File: config.mk
export PLATFORM = ihp-sg13g2
export DESIGN_NAME = noisy_channel
export DESIGN_NICKNAME = d
export VERILOG_FILES = /design/src/rtl/channel_pkg.sv /design/src/rtl/noise_gen.sv /design/src/rtl/noisy_channel.sv
export SDC_FILE = /design/constraint.sdc
export NUM_CORES = 1
export LEC_CHECK = 0
export BUFFER_PORTS_ARGS = -buffer_cell sg13g2_buf_1
export CORE_UTILIZATION = 50
export DETAILED_ROUTE_END_ITERATION = 7
export GPL_ROUTABILITY_DRIVEN = 0
export PLACE_DENSITY = 0.73
export SLEW_MARGIN = 10
export SYNTH_ARGS = -nofsm -noshare
export SYNTH_HDL_FRONTEND = slang
export SYNTH_SLANG_ARGS = --single-unit
File: constraint.sdc
create_clock -name clk -period 1.2 [get_ports clk]
set_clock_uncertainty 0.1 [all_clocks]
set_input_delay 0.24 -clock clk [delete_from_list [all_inputs] [get_ports clk]]
set_output_delay 0.24 -clock clk [all_outputs]
set_load 0.01 [all_outputs]
File: src/rtl/channel_pkg.sv
// Shared types and constants for the noisy channel model: noise source
// selection, channel state encoding and maximal-length LFSR tap masks.
package channel_pkg;

  typedef enum logic {
    NM_JOHNSON,
    NM_LFSR
  } noise_mode_t;

  typedef enum logic [1:0] {
    IDLE,
    XMIT,
    REST
  } state_t;

  // Fibonacci tap masks for shift-left LFSRs, indexed by register width.
  localparam logic [7:0] LFSR_TAPS [3:8] = '{
    8'h06,  // x^3 + x^2 + 1
    8'h0C,  // x^4 + x^3 + 1
    8'h14,  // x^5 + x^3 + 1
    8'h30,  // x^6 + x^5 + 1
    8'h60,  // x^7 + x^6 + 1
    8'hB8   // x^8 + x^6 + x^5 + x^4 + 1
  };

endpackage

File: src/rtl/noise_gen.sv
// Free-running noise source: sign-extended Johnson counter or Fibonacci LFSR,
// advancing on every clock.
module noise_gen import channel_pkg::*; #(
  parameter int          NOISE_W    = 5,
  parameter noise_mode_t NOISE_MODE = NM_JOHNSON,
  parameter int          LFSR_SEED  = 1
) (
  input  logic                      clk,
  input  logic                      reset,
  output logic signed [NOISE_W-1:0] noise
);

  generate
    if (NOISE_MODE == NM_LFSR) begin : g_lfsr
      localparam logic [NOISE_W-1:0] TAPS = LFSR_TAPS[NOISE_W][NOISE_W-1:0];
      logic [NOISE_W-1:0] r_lfsr;
      logic               w_fb;

      assign w_fb = ^(r_lfsr & TAPS);

      always_ff @(posedge clk or negedge reset) begin
        if (!reset) r_lfsr <= NOISE_W'(LFSR_SEED);
        else        r_lfsr <= {r_lfsr[NOISE_W-2:0], w_fb};
      end

      assign noise = r_lfsr;
    end else begin : g_johnson
      localparam int JW = NOISE_W - 2;
      logic [JW-1:0] r_john;
      logic [JW-1:0] w_john_next;

      // A one-bit Johnson ring degenerates to a toggle.
      if (JW == 1) begin : g_j1
        assign w_john_next = ~r_john;
      end else begin : g_jn
        assign w_john_next = {r_john[JW-2:0], ~r_john[JW-1]};
      end

      always_ff @(posedge clk or negedge reset) begin
        if (!reset) r_john <= '0;
        else        r_john <= w_john_next;
      end

      assign noise = {{2{r_john[JW-1]}}, r_john};
    end
  endgenerate

endmodule

File: src/rtl/noisy_channel.sv
// Channel model adding noise to transmitted symbols with periodic rest bursts.
// Macro NOISY_CHANNEL_SAT_EN selects clamping instead of wrap on overflow.
module noisy_channel import channel_pkg::*; #(
  parameter int          DATA_W      = 9,
  parameter int          NOISE_W     = 5,
  parameter int          SAMPLE_DIV  = 4,
  parameter noise_mode_t NOISE_MODE  = NM_JOHNSON,
  parameter int          LFSR_SEED   = 1,
  parameter int          REST_PERIOD = 8,
  parameter int          REST_LEN    = 2
) (
  input  logic                     clk,
  input  logic                     reset,
  input  logic                     IsTransmit,
  input  logic signed [DATA_W-1:0] channel_in,
  output logic signed [DATA_W-1:0] channel_out,
  output logic                     out_valid,
  output logic                     resting,
  output logic                     sat_flag
);

  localparam int DIV_W  = (SAMPLE_DIV > 1) ? $clog2(SAMPLE_DIV) : 1;
  localparam int SC_MAX = (REST_PERIOD > REST_LEN) ? REST_PERIOD : REST_LEN;
  localparam int SC_W   = (SC_MAX > 1) ? $clog2(SC_MAX) : 1;

  logic [DIV_W-1:0]         r_div;
  logic [SC_W-1:0]          r_scnt;
  state_t                   r_state;
  logic signed [DATA_W-1:0] r_out;
  logic                     r_valid;
  logic                     r_resting;
  logic                     r_sat;

  logic                     w_tick;
  logic signed [NOISE_W-1:0] w_noise;
  logic signed [DATA_W:0]   w_data_ext;
  logic signed [DATA_W:0]   w_noise_ext;
  logic signed [DATA_W:0]   w_sum;
  logic signed [DATA_W-1:0] w_narrow;
  logic                     w_clamp;
  logic                     w_last_xmit;
  logic                     w_last_rest;

  noise_gen #(
    .NOISE_W    (NOISE_W),
    .NOISE_MODE (NOISE_MODE),
    .LFSR_SEED  (LFSR_SEED)
  ) u_noise (
    .clk   (clk),
    .reset (reset),
    .noise (w_noise)
  );

  assign w_tick      = (r_div == DIV_W'(SAMPLE_DIV - 1));
  assign w_last_xmit = (int'(r_scnt) == REST_PERIOD - 1);
  assign w_last_rest = (int'(r_scnt) == REST_LEN - 1);

  // Noise-only samples reuse the adder with a zero data operand.
  assign w_data_ext  = (IsTransmit && r_state != REST) ?
                       {channel_in[DATA_W-1], channel_in} : '0;
  assign w_noise_ext = {{(DATA_W+1-NOISE_W){w_noise[NOISE_W-1]}}, w_noise};
  assign w_sum       = w_data_ext + w_noise_ext;

`ifdef NOISY_CHANNEL_SAT_EN
  always_comb begin
    w_clamp = (w_sum[DATA_W] != w_sum[DATA_W-1]);
    if (!w_clamp)          w_narrow = w_sum[DATA_W-1:0];
    else if (w_sum[DATA_W]) w_narrow = {1'b1, {(DATA_W-1){1'b0}}};
    else                   w_narrow = {1'b0, {(DATA_W-1){1'b1}}};
  end
`else
  assign w_narrow = DATA_W'(w_sum);
  assign w_clamp  = 1'b0;
`endif

  always_ff @(posedge clk or negedge reset) begin
    if (!reset) r_div <= '0;
    else if (w_tick) r_div <= '0;
    else r_div <= r_div + 1'b1;
  end

  always_ff @(posedge clk or negedge reset) begin
    if (!reset) begin
      r_state   <= IDLE;
      r_scnt    <= '0;
      r_out     <= '0;
      r_valid   <= 1'b0;
      r_resting <= 1'b0;
      r_sat     <= 1'b0;
    end else begin
      r_valid <= w_tick;
      r_sat   <= w_tick & w_clamp;
      if (w_tick) begin
        r_out <= w_narrow;
        if (!IsTransmit) begin
          r_state   <= IDLE;
          r_scnt    <= '0;
          r_resting <= 1'b0;
        end else begin
          case (r_state)
            // IDLE holds scnt at 0, so its first tick is transmit sample 0.
            IDLE, XMIT: begin
              if (w_last_xmit && REST_LEN > 0) begin
                r_state   <= REST;
                r_scnt    <= '0;
                r_resting <= 1'b1;
              end else begin
                r_state   <= XMIT;
                r_scnt    <= w_last_xmit ? '0 : r_scnt + 1'b1;
                r_resting <= 1'b0;
              end
            end
            REST: begin
              if (w_last_rest) begin
                r_state   <= XMIT;
                r_scnt    <= '0;
                r_resting <= 1'b0;
              end else begin
                r_scnt <= r_scnt + 1'b1;
              end
            end
            default: begin
              r_state   <= IDLE;
              r_scnt    <= '0;
              r_resting <= 1'b0;
            end
          endcase
        end
      end
    end
  end

  assign channel_out = r_out;
  assign out_valid   = r_valid;
  assign resting     = r_resting;
  assign sat_flag    = r_sat;

endmodule

## After elaboration in Yosys (flattened, before gate mapping)

Cells that the tools add are included.
W data, S select, Z words.

- Flip-flop bits (word level): 21
- Bits in latches: 0
- Bits in writable memories: 0
- Bits in read-only memories: 0
- Bits of input ports: 12
- Memories kept: 0

- Add/sub/neg operators: 3
- Multiply operators: 0
- Div/mod/pow operators: 0
- $lt $le $gt $ge: 0
- Equal/unequal tests: 7
- Shift operators: 0
- Mux-type cells: 14
- Bitwise logic cells: 1
- Reductions and logical operators: 4

Operators by type and width:

| kind | count |
|---|---|
| $add A9 B3 Y9 | 1 |
| $mux W3 | 3 |
| $mux W9 | 1 |
| $mux W2 | 4 |
| $pmux W3 S2 | 1 |
| $eq A2 B2 Y1 const B | 2 |
| $pmux W2 S2 | 1 |
| $add A3 B1 Y3 const B | 1 |
| $eq A3 B1 Y1 const B | 1 |
| $eq A3 B2 Y1 const B | 1 |
| $mux W1 | 3 |
| $ne A3 B3 Y1 const B | 1 |
| $add A2 B1 Y2 const B | 1 |
| $eq A2 B1 Y1 const B | 1 |
| $logic_not A2 Y1 | 1 |
| $ne A2 B2 Y1 const B | 1 |
| $pmux W1 S2 | 1 |
| $reduce_and A2 Y1 | 1 |
| $reduce_or A2 Y1 | 1 |
| $logic_and A1 B1 Y1 | 1 |
| $not A1 Y1 | 1 |

## Logic depth before layout (Yosys ltp)

Gate-level depths: netlist of run 1.

- Depth in word-level cells: 4
- Depth in mapped cells: 7
- Depth with buffers taken out: 6

## Modules after synthesis

Synthesis of run 1 repeated with hierarchy kept, for this count alone.

- Cell total of the unflattened synthesis: 166
- Area total of the unflattened synthesis: 2373.1 um^2

Modules (own cells, without submodules):

| module | instances | cells each | area an instance (um^2) | seq. area each (um^2) |
|---|---|---|---|---|
| noisy_channel | 1 | 158 | 2189.9 | 832.8 |
| noise_gen | 1 | 8 | 183.3 | 147.0 |

## Least setup slack after synthesis of run 1

Ideal clock, no wire load.

- Path kind: input to register
- Start point: input port channel_in[2]
- End point: register r_out[8] (netlist: channel_out[8])
- Setup time: 0.119 ns
- Data arrival time: 0.957 ns
- Setup slack: 0.024 ns
- Cell stages on the path: 7
- Path buffers: 1
- Path through: buf_4 -> nor3_1 -> and4_1 -> a22oi_1 -> xor2_1 -> a21oi_1 -> a21o_1

- Longest elaborated chain between the ends: 2

RTL lines:

| what | line | source |
|---|---|---|
| from (decl) | noisy_channel.sv:15 | `input logic signed [DATA_W-1:0] channel_in,` |
| $mux W9 | noisy_channel.sv:59 | `assign w_data_ext = (IsTransmit && r_state != REST) ?` |
| $add A9 B3 Y9 | noisy_channel.sv:62 | `assign w_sum = w_data_ext + w_noise_ext;` |
| to (signal assigned) | noisy_channel.sv:94 | `r_out <= w_narrow;` |
| to (decl) | noisy_channel.sv:29 | `logic signed [DATA_W-1:0] r_out;` |

Every way passes these cells.
A chain may end at the register's enable or synchronous reset.

## Worst setup path after layout of run 1

- Start point: register u_noise.g_johnson.r_john[1]
- End point: register r_out[5] (netlist: channel_out[5])

- Longest elaborated chain between the ends: 1

RTL lines:

| what | line | source |
|---|---|---|
| from (decl) | noise_gen.sv:29 | `logic [JW-1:0] r_john;` |
| from (signal assigned) | noise_gen.sv:41 | `else r_john <= w_john_next;` |
| $add A9 B3 Y9 | noisy_channel.sv:62 |  |

Every way passes these cells.

==> out/results.md, run 1 <==
• **outcome** complete, but fails checks
• **violations in the final reports** setup timing
• **starting density of the core** 52.8%
• **Top-Level Pins** 24
• **maximum clock rate** 796 MHz
• **worst-skew pair later-pin latency** 0.19 ns
• **Post-Syn Area** 2280 sq um
• **Min-Delay Path Class** reg2reg
• **# port buffers** 22
• **Total Routing Usage GR** 6.78%
• **grt total ovfl** 0
• **critical path class** reg2reg
• **routed wire length** 5.10 mm
• **count of non-filler cells in the finished layout** 228
• **hold slack final** 0.180 ns
• **total length of routed Metal4 wires** 326 microns
• **net count after synthesis** 173
• **Reg2Reg Depth** 6
• **area added between synthesis and finish** 25.2%
• **Critical Path Sink Type** flop
• **DRC Markers** 0
• **final critical delay including setup and external delays** 1.26 ns
• **post-placement setup slack** -0.114 ns
• **vias in the first global route** 1,346
• **final worst path period share** 105%
• **critical path depth in cells** 6
• **largest net degree at the start of global routing** 9
• **post-route Metal2 wirelength** 2.82 mm
• **total via count after detailed routing** 1,403
• **Antenna Diode Count** 0
• **master of the slowest instance on the critical path** sg13g2_dfrbpq_2
• **Finish-stage setup viols** 6
• **buffer cell driving the clock tree root** sg13g2_buf_2
• **post-synthesis cell count** 161
• **count of warnings emitted by yosys** 1
• **DIE HEIGHT** 103 microns
• **die width** 103 microns
• **Mapped Avg Cell Area** 14.2 sq um
• **Power Dens Cells** 462 nW/um^2
• **number of nets in the finished design** 242
• **cell seen most often among critical-path stages** sg13g2_a22oi_1
• **deepest clock path buffer count** 2
• **setup repair after global routing missed its margin** true
• **CP required** 1.17 ns
• **Max Transition Viols Final** 0
• **Filler cells** 238
• **Hold Crit Depth** 1
• **crit start category** flop
• **Die ar.** 10,500 sq um
• **layout cell share with drive strength beyond 1** 11.8%
• **standard-cell row count** 17
• **Top delay family on crit path** simple AND/OR/NAND/NOR gates
• **Worst Setup Slack, final** -0.0562 ns
• **TritonCTS sink count** 20
• **Pleak** 103 nW
• **most frequent cells in the layout** sg13g2_buf_1 (62), sg13g2_o21ai_1 (21), sg13g2_dfrbpq_1 (18)
• **utilization of the core after routing** 66.1%
• **hold buffer count at cts** 0
• **CTS tree** built
• **number of hold-slack violations in the final timing report** 0
• **Cell Count Post-Placement** 219
• **Worst EP arrival** 1.23 ns
• **DPL Wire Length** 3.88 mm
• **cts bufs inserted** 5
• **vias per cell** 6.15
• **global-route wire length before repair** 7.99 mm
• **number of distinct library cell variants in the gate-level netlist after synthesis** 27
• **worst path buffer plus inverter count** 0
• **count of state elements after synthesis** 20
• **total iterations of the first detailed-routing run** 4
• **worst max-slew margin expressed relative to the limit** 91.2%
• **tap cell count** 0
• **clock slew at the register clock pins of the worst setup and hold paths** 0.06 ns
• **Max Cap Viol** 0
• **sequential-to-total area share from yosys stat** 43.0%
• **power after layout** 1.32 mW
• **placement-stage cell area** 2700 sq um
• **number of max-fanout violations in the final report** 0
• **core region area** 4320 sq um
• **total length of routed Metal3 wires** 1.95 mm
• **largest driver fanout on the critical path** 6
• **number of H-tree levels** 2
• **worst slew pin tran** 0.220 ns
• **Peak supply drop** 2.50 mV
• **most frequent standard cell in the layout excluding fill and tap cells** sg13g2_buf_1
• **final routed wire length divided by cell count** 22.4 microns
• **number of DRC violations after detailed-routing iteration 0** 112
• **Final Cell Area** 2850 sq um
• **delay contributed by the slowest stage of the critical path** 0.20 ns
• **initial antenna violation count** 0
• **Post-Route Setup TNS** -0.165 ns
• **series of cell instances along the critical path** a22oi_1 -> or2_2 -> nand3_1 -> and2_1 -> a21oi_2 -> a22oi_1
• **number of antenna-violating nets in the routed design** 0
kinds of logic after synthesis:
| logic type | after synthesis | synth area share (%) |
|---|---|---|
| AOI/OAI and AO/OA | 42 | 18.1 |
| and+or+nand+nor | 65 | 25.2 |
| DFF | 20 | 43.0 |
| other | 1 | 0.319 |
| xor gates and xnor gates | 10 | 6.37 |
| buffers and inverters | 23 | 7.01 |
sequential cells by signal (all words and copies together) (netlist names):
register,count
r_div,2
channel_out,9
r_scnt,3
r_state,2
u_noise.g_johnson.r_john,3
out_valid,1
power breakdown:
group          switching, mW  total (mW)  internal, mW
Combinational          0.102       0.175        0.0734
Clock                  0.131       0.214        0.0827
Sequential            0.0168       0.929         0.912
repair_timing:
action,in CTS,in global routing
pin swaps,1,18
setup buffers,0,4
hold endpoints to repair,0,0
endpoints found under the setup margin,2,7
gates resized for setup,1,17
final cells by class:
type | instances | area, sq um | share of cell area [%]
tie cells | 1 | 7.26 | 0.254
repair buffers | 71 | 546 | 19.1
inverters | 14 | 76.2 | 2.67
clock buffers | 5 | 45.4 | 1.59
multi-input cells | 117 | 1200 | 41.9
flip-flops and latches | 20 | 983 | 34.5
routing by layer:
metal | up-vias | share of wire (%) | GRT usage [%]
Metal4 | 2 | 6.4 | 0.0928
Metal1 | 711 | - | -
Metal2 | 616 | 55 | 18.9
Metal5 | - | 0.059 | 0
Metal3 | 74 | 38 | 9.42
Yosys cell counts:
cell / n / area share (%)
sg13g2_tielo: 1 / 0.32
sg13g2_buf_1: 5 / 1.6
sg13g2_xnor2_1: 5 / 3.2
sg13g2_xor2_1: 5 / 3.2
sg13g2_buf_2: 2 / 0.80
sg13g2_nor3_1: 6 / 2.4
sg13g2_or4_1: 1 / 0.64
sg13g2_a21o_1: 3 / 1.7
sg13g2_nand2_1: 16 / 5.1
sg13g2_dfrbpq_1: 20 / 43
sg13g2_nand4_1: 6 / 2.9
sg13g2_and3_1: 2 / 1.1
sg13g2_nor2_1: 13 / 4.1
sg13g2_nand3_1: 7 / 2.8
sg13g2_nand2b_1: 1 / 0.40
sg13g2_and4_1: 1 / 0.64
sg13g2_and2_1: 2 / 0.80
sg13g2_o21ai_1: 21 / 8.4
sg13g2_nand3b_1: 1 / 0.56
sg13g2_buf_4: 2 / 1.3
sg13g2_a22oi_1: 8 / 3.8
sg13g2_or2_1: 2 / 0.80
sg13g2_a221oi_1: 1 / 0.64
sg13g2_inv_1: 14 / 3.3
sg13g2_nor4_1: 3 / 1.4
sg13g2_a21oi_1: 9 / 3.6
sg13g2_nor2b_1: 4 / 1.6
worst paths after layout:
check / startpoint / endpoint / slack (ns)
setup reg to reg: u_noise.g_johnson.r_john[1] / channel_out[5] / -0.06
setup / recovery: u_noise.g_johnson.r_john[1] / channel_out[5] / -0.06
hold / removal: r_div[0] / r_div[0] / 0.18
max in group asynchronous: reset / r_scnt[2] / 0.49
min in group asynchronous: reset / channel_out[7] / 0.29
hold reg to reg: r_div[0] / r_div[0] / 0.18
No activity file was read; power rests on OpenSTA's default activity.
==> run 2, diff against run 1 <==
--- a/config.mk
+++ b/config.mk
@@ -10,6 +10,7 @@
 export DETAILED_ROUTE_END_ITERATION = 7
 export GPL_ROUTABILITY_DRIVEN = 0
 export PLACE_DENSITY = 0.73
+export SETUP_SLACK_MARGIN = 0.02
 export SLEW_MARGIN = 10
 export SYNTH_ARGS = -nofsm -noshare
 export SYNTH_HDL_FRONTEND = slang
==> constraint.sdc (replaced) <==
create_clock -name clk -period 1.1 [get_ports clk]
set_clock_uncertainty 0.1 [all_clocks]
set_input_delay 0.22 -clock clk [delete_from_list [all_inputs] [get_ports clk]]
set_output_delay 0.22 -clock clk [all_outputs]
set_load 0.01 [all_outputs]
==> run 2 against run 1 <==
The flow still finishes with violations (setup timing). Non-clock buffer count is 11 higher. Combinational power is 15% higher. Routed wire length is 3.6% lower. Maximum frequency is 4.0% higher. Cell count is 4.8% higher. Utilization is 2.6 points higher. Critical path type unchanged. Critical endpoint is now channel_out[8]. Largest power group unchanged.
==> out/results.md, run 2 (same netlist as run 1, synthesis figures left out) <==
• **Worst EP arrival** 1.19 ns, -0.04 ns
• **clock slew at the register clock pins of the worst setup and hold paths** 0.06 ns, about the same
• **worst slew pin tran** 0.187 ns, -0.0330 ns
• **Largest register FFs** 9, unchanged
• **Antenna Diode Count** 0, unchanged
• **Cell Count Post-Placement** 225, +2.7%
• **# port buffers** 22, unchanged
• **area of the multi-input gates** 1190 sq um, -0.30%
• **vias in the first global route** 1,385, +2.9%
• **series of cell instances along the critical path** a22oi_1 -> or2_2 -> a22oi_1 -> xor2_1 -> a21oi_1 -> a21o_1
• **routed wire length** 4.92 mm, -3.6%
• **Reg2Reg Depth** 6, unchanged
• **buffer cell driving the clock tree root** sg13g2_buf_2
• **area added between synthesis and finish** 30.1%
• **setup repair after global routing missed its margin** true
• **core region area** 4320 sq um, unchanged
• **die width** 103 microns, unchanged
• **initial antenna violation count** 0, unchanged
• **largest net degree at the start of global routing** 9, unchanged
• **grt total ovfl** 0, unchanged
• **Pleak** 98.4 nW, -4.2%
• **total length of routed Metal4 wires** 242 microns, -26%
• **violations in the final reports** setup timing
• **hold buffer count at cts** 0, unchanged
• **Hold Startpoint** r_div[0]
• **CTS tree** built
• **total via count after detailed routing** 1,418, +1.1%
• **Power Dens Cells** 488 nW/um^2, +5.5%
• **r2r endpoint** channel_out[8]
• **delay contributed by the slowest stage of the critical path** 0.20 ns, about the same
• **beginning of the worst register-to-register path** u_noise.g_johnson.r_john[1]
• **cts bufs inserted** 5, unchanged
• **number of hold-slack violations in the final timing report** 0, unchanged
• **number of DRC violations after detailed-routing iteration 0** 82, -27%
• **global-route wire length before repair** 8.12 mm, +1.6%
• **Hold Crit Depth** 1, unchanged
• **Peak supply drop** 3.38 mV, +35%
• **Worst Setup Slack, final** -0.108 ns, -0.0518 ns
• **Total Routing Usage GR** 6.78%, unchanged
• **number of antenna-violating nets in the routed design** 0, unchanged
• **Top-Level Pins** 24, unchanged
• **final worst path period share** 110%, +5.1 points
• **Filler cells** 222, -6.7%
• **standard-cell row count** 17, unchanged
• **Max Cap Viol** 0, unchanged
• **Max Transition Viols Final** 0, unchanged
• **flop-to-flop setup slack** -0.11 ns, -0.05 ns
• **Min-Delay Path Class** reg2reg
• **deepest clock path buffer count** 2, unchanged
• **total length of routed Metal3 wires** 1.97 mm, +0.77%
• **crit start category** flop
• **number of max-fanout violations in the final report** 0, unchanged
• **total iterations of the first detailed-routing run** 4, unchanged
• **master of the slowest instance on the critical path** sg13g2_dfrbpq_2
• **outcome** complete, but fails checks
• **combined flip-flop and latch cell area** 983 sq um, unchanged
• **worst-skew pair later-pin latency** 0.19 ns, about the same
• **count of non-filler cells in the finished layout** 239, +4.8%
• **TritonCTS sink count** 20, unchanged
• **DIE HEIGHT** 103 microns, unchanged
• **DPL Wire Length** 3.92 mm, +1.0%
• **final routed wire length divided by cell count** 20.6 microns, -8.0%
• **Critical Path Sink Type** flop
• **number of nets in the finished design** 253, +4.5%
• **cell seen most often among critical-path stages** sg13g2_a22oi_1
• **Die ar.** 10,500 sq um, unchanged
• **vias per cell** 5.93, -3.6%
• **power after layout** 1.45 mW, +9.6%
• **Finish-stage setup viols** 7, +1
• **capture endpoint of the worst hold path** r_div[0]
• **starting density of the core** 52.8%, unchanged
• **number of H-tree levels** 2, unchanged
• **worst max-slew margin expressed relative to the limit** 92.5%, +1.3 points
• **tap cell count** 0, unchanged
• **DRC Markers** 0, unchanged
• **layout cell share with drive strength beyond 1** 12.6%, +0.71 points
• **largest driver fanout on the critical path** 7, +1
• **CP required** 1.08 ns, -0.09 ns
• **final critical delay including setup and external delays** 1.21 ns, -0.0482 ns
• **most frequent cells in the layout** sg13g2_buf_1 (71), sg13g2_o21ai_1 (21), sg13g2_dfrbpq_1 (18)
• **critical path class** reg2reg
• **maximum clock rate** 828 MHz, +4.0%
• **post-route Metal2 wirelength** 2.70 mm, -3.9%
• **most frequent standard cell in the layout excluding fill and tap cells** sg13g2_buf_1
==> run 2: cell types whose count changed in the layout (fill, tap and decap cells not counted), moves of 2 or more <==
cell	previous run	this run
sg13g2_a21oi_1	5	9
sg13g2_a21oi_2	4	0
sg13g2_buf_1	62	71
sg13g2_buf_8	1	3
sg13g2_nor2b_1	4	2
sg13g2_nor2b_2	0	2
==> run 2: where the power goes <==
group / internal [mW] / total, mW / switching (mW)
Sequential: 0.996 / 1.01 / 0.0180
Combinational: 0.0898 / 0.202 / 0.112
Clock: 0.0901 / 0.230 / 0.139
==> run 2: metrics by stage <==
stage | setup slack, ns | TNS (ns) | utilization, % | area [sq um] | hold WS (ns)
after floorplan | -0.0378 | -0.136 | - | 2280 | 0.122
after global placement | -0.149 | -0.950 | 63.7 | 2750 | 0.159
after detailed placement | -0.181 | -1.19 | 63.7 | 2750 | 0.167
after CTS | -0.0881 | -0.340 | 66.6 | 2880 | 0.181
after global routing | -0.203 | -1.23 | 68.7 | 2960 | 0.206
final | -0.108 | -0.572 | 68.7 | 2960 | 0.188
==> run 2: worst max-delay path, delay by kind of cell, from the launching register on <==
kind	cells	cell delay [ns]
AO/OA/AOI/OAI	4	0.45
AND/OR/NAND/NOR	1	0.20
XOR/XNOR	1	0.14
flip-flops	1	0.20
==> run 2: repair_timing <==
action                                  CTS  global route
endpoints found under the setup margin    8            14
pin swaps                                18             9
setup buffers                             6             4
gates resized for setup                   9            12
==> run 2: worst max path at each step <==
stage | cells after the start | slack [ns] | endpoint | start
finish | 6 | -0.11 | channel_out[8] | u_noise.g_johnson.r_john[1]
global route | 7 | -0.20 | channel_out[3] | u_noise.g_johnson.r_john[1]
detailed placement | 7 | -0.18 | channel_out[8] | channel_in[4]
CTS | 6 | -0.09 | channel_out[8] | u_noise.g_johnson.r_john[1]
floorplan | 7 | -0.04 | channel_out[4] | channel_in[1]
global placement | 8 | -0.15 | channel_out[6] | channel_in[1]
==> run 2: cell type report <==
cell class / instances / area share, %
timing repair buffer: 82 / 22.2
inverter: 14 / 2.63
multi-input combinational: 117 / 40.2
sequential: 20 / 33.2
clock buffer: 5 / 1.53
tie: 1 / 0.245
==> run 2: layer usage <==
metal / vias to the layer above / share of wire [%] / GRT usage (%)
Metal5: - / 0 / 0
Metal4: 0 / 4.9 / 0.0928
Metal1: 731 / - / -
Metal3: 62 / 40 / 9.35
Metal2: 625 / 55 / 19.0
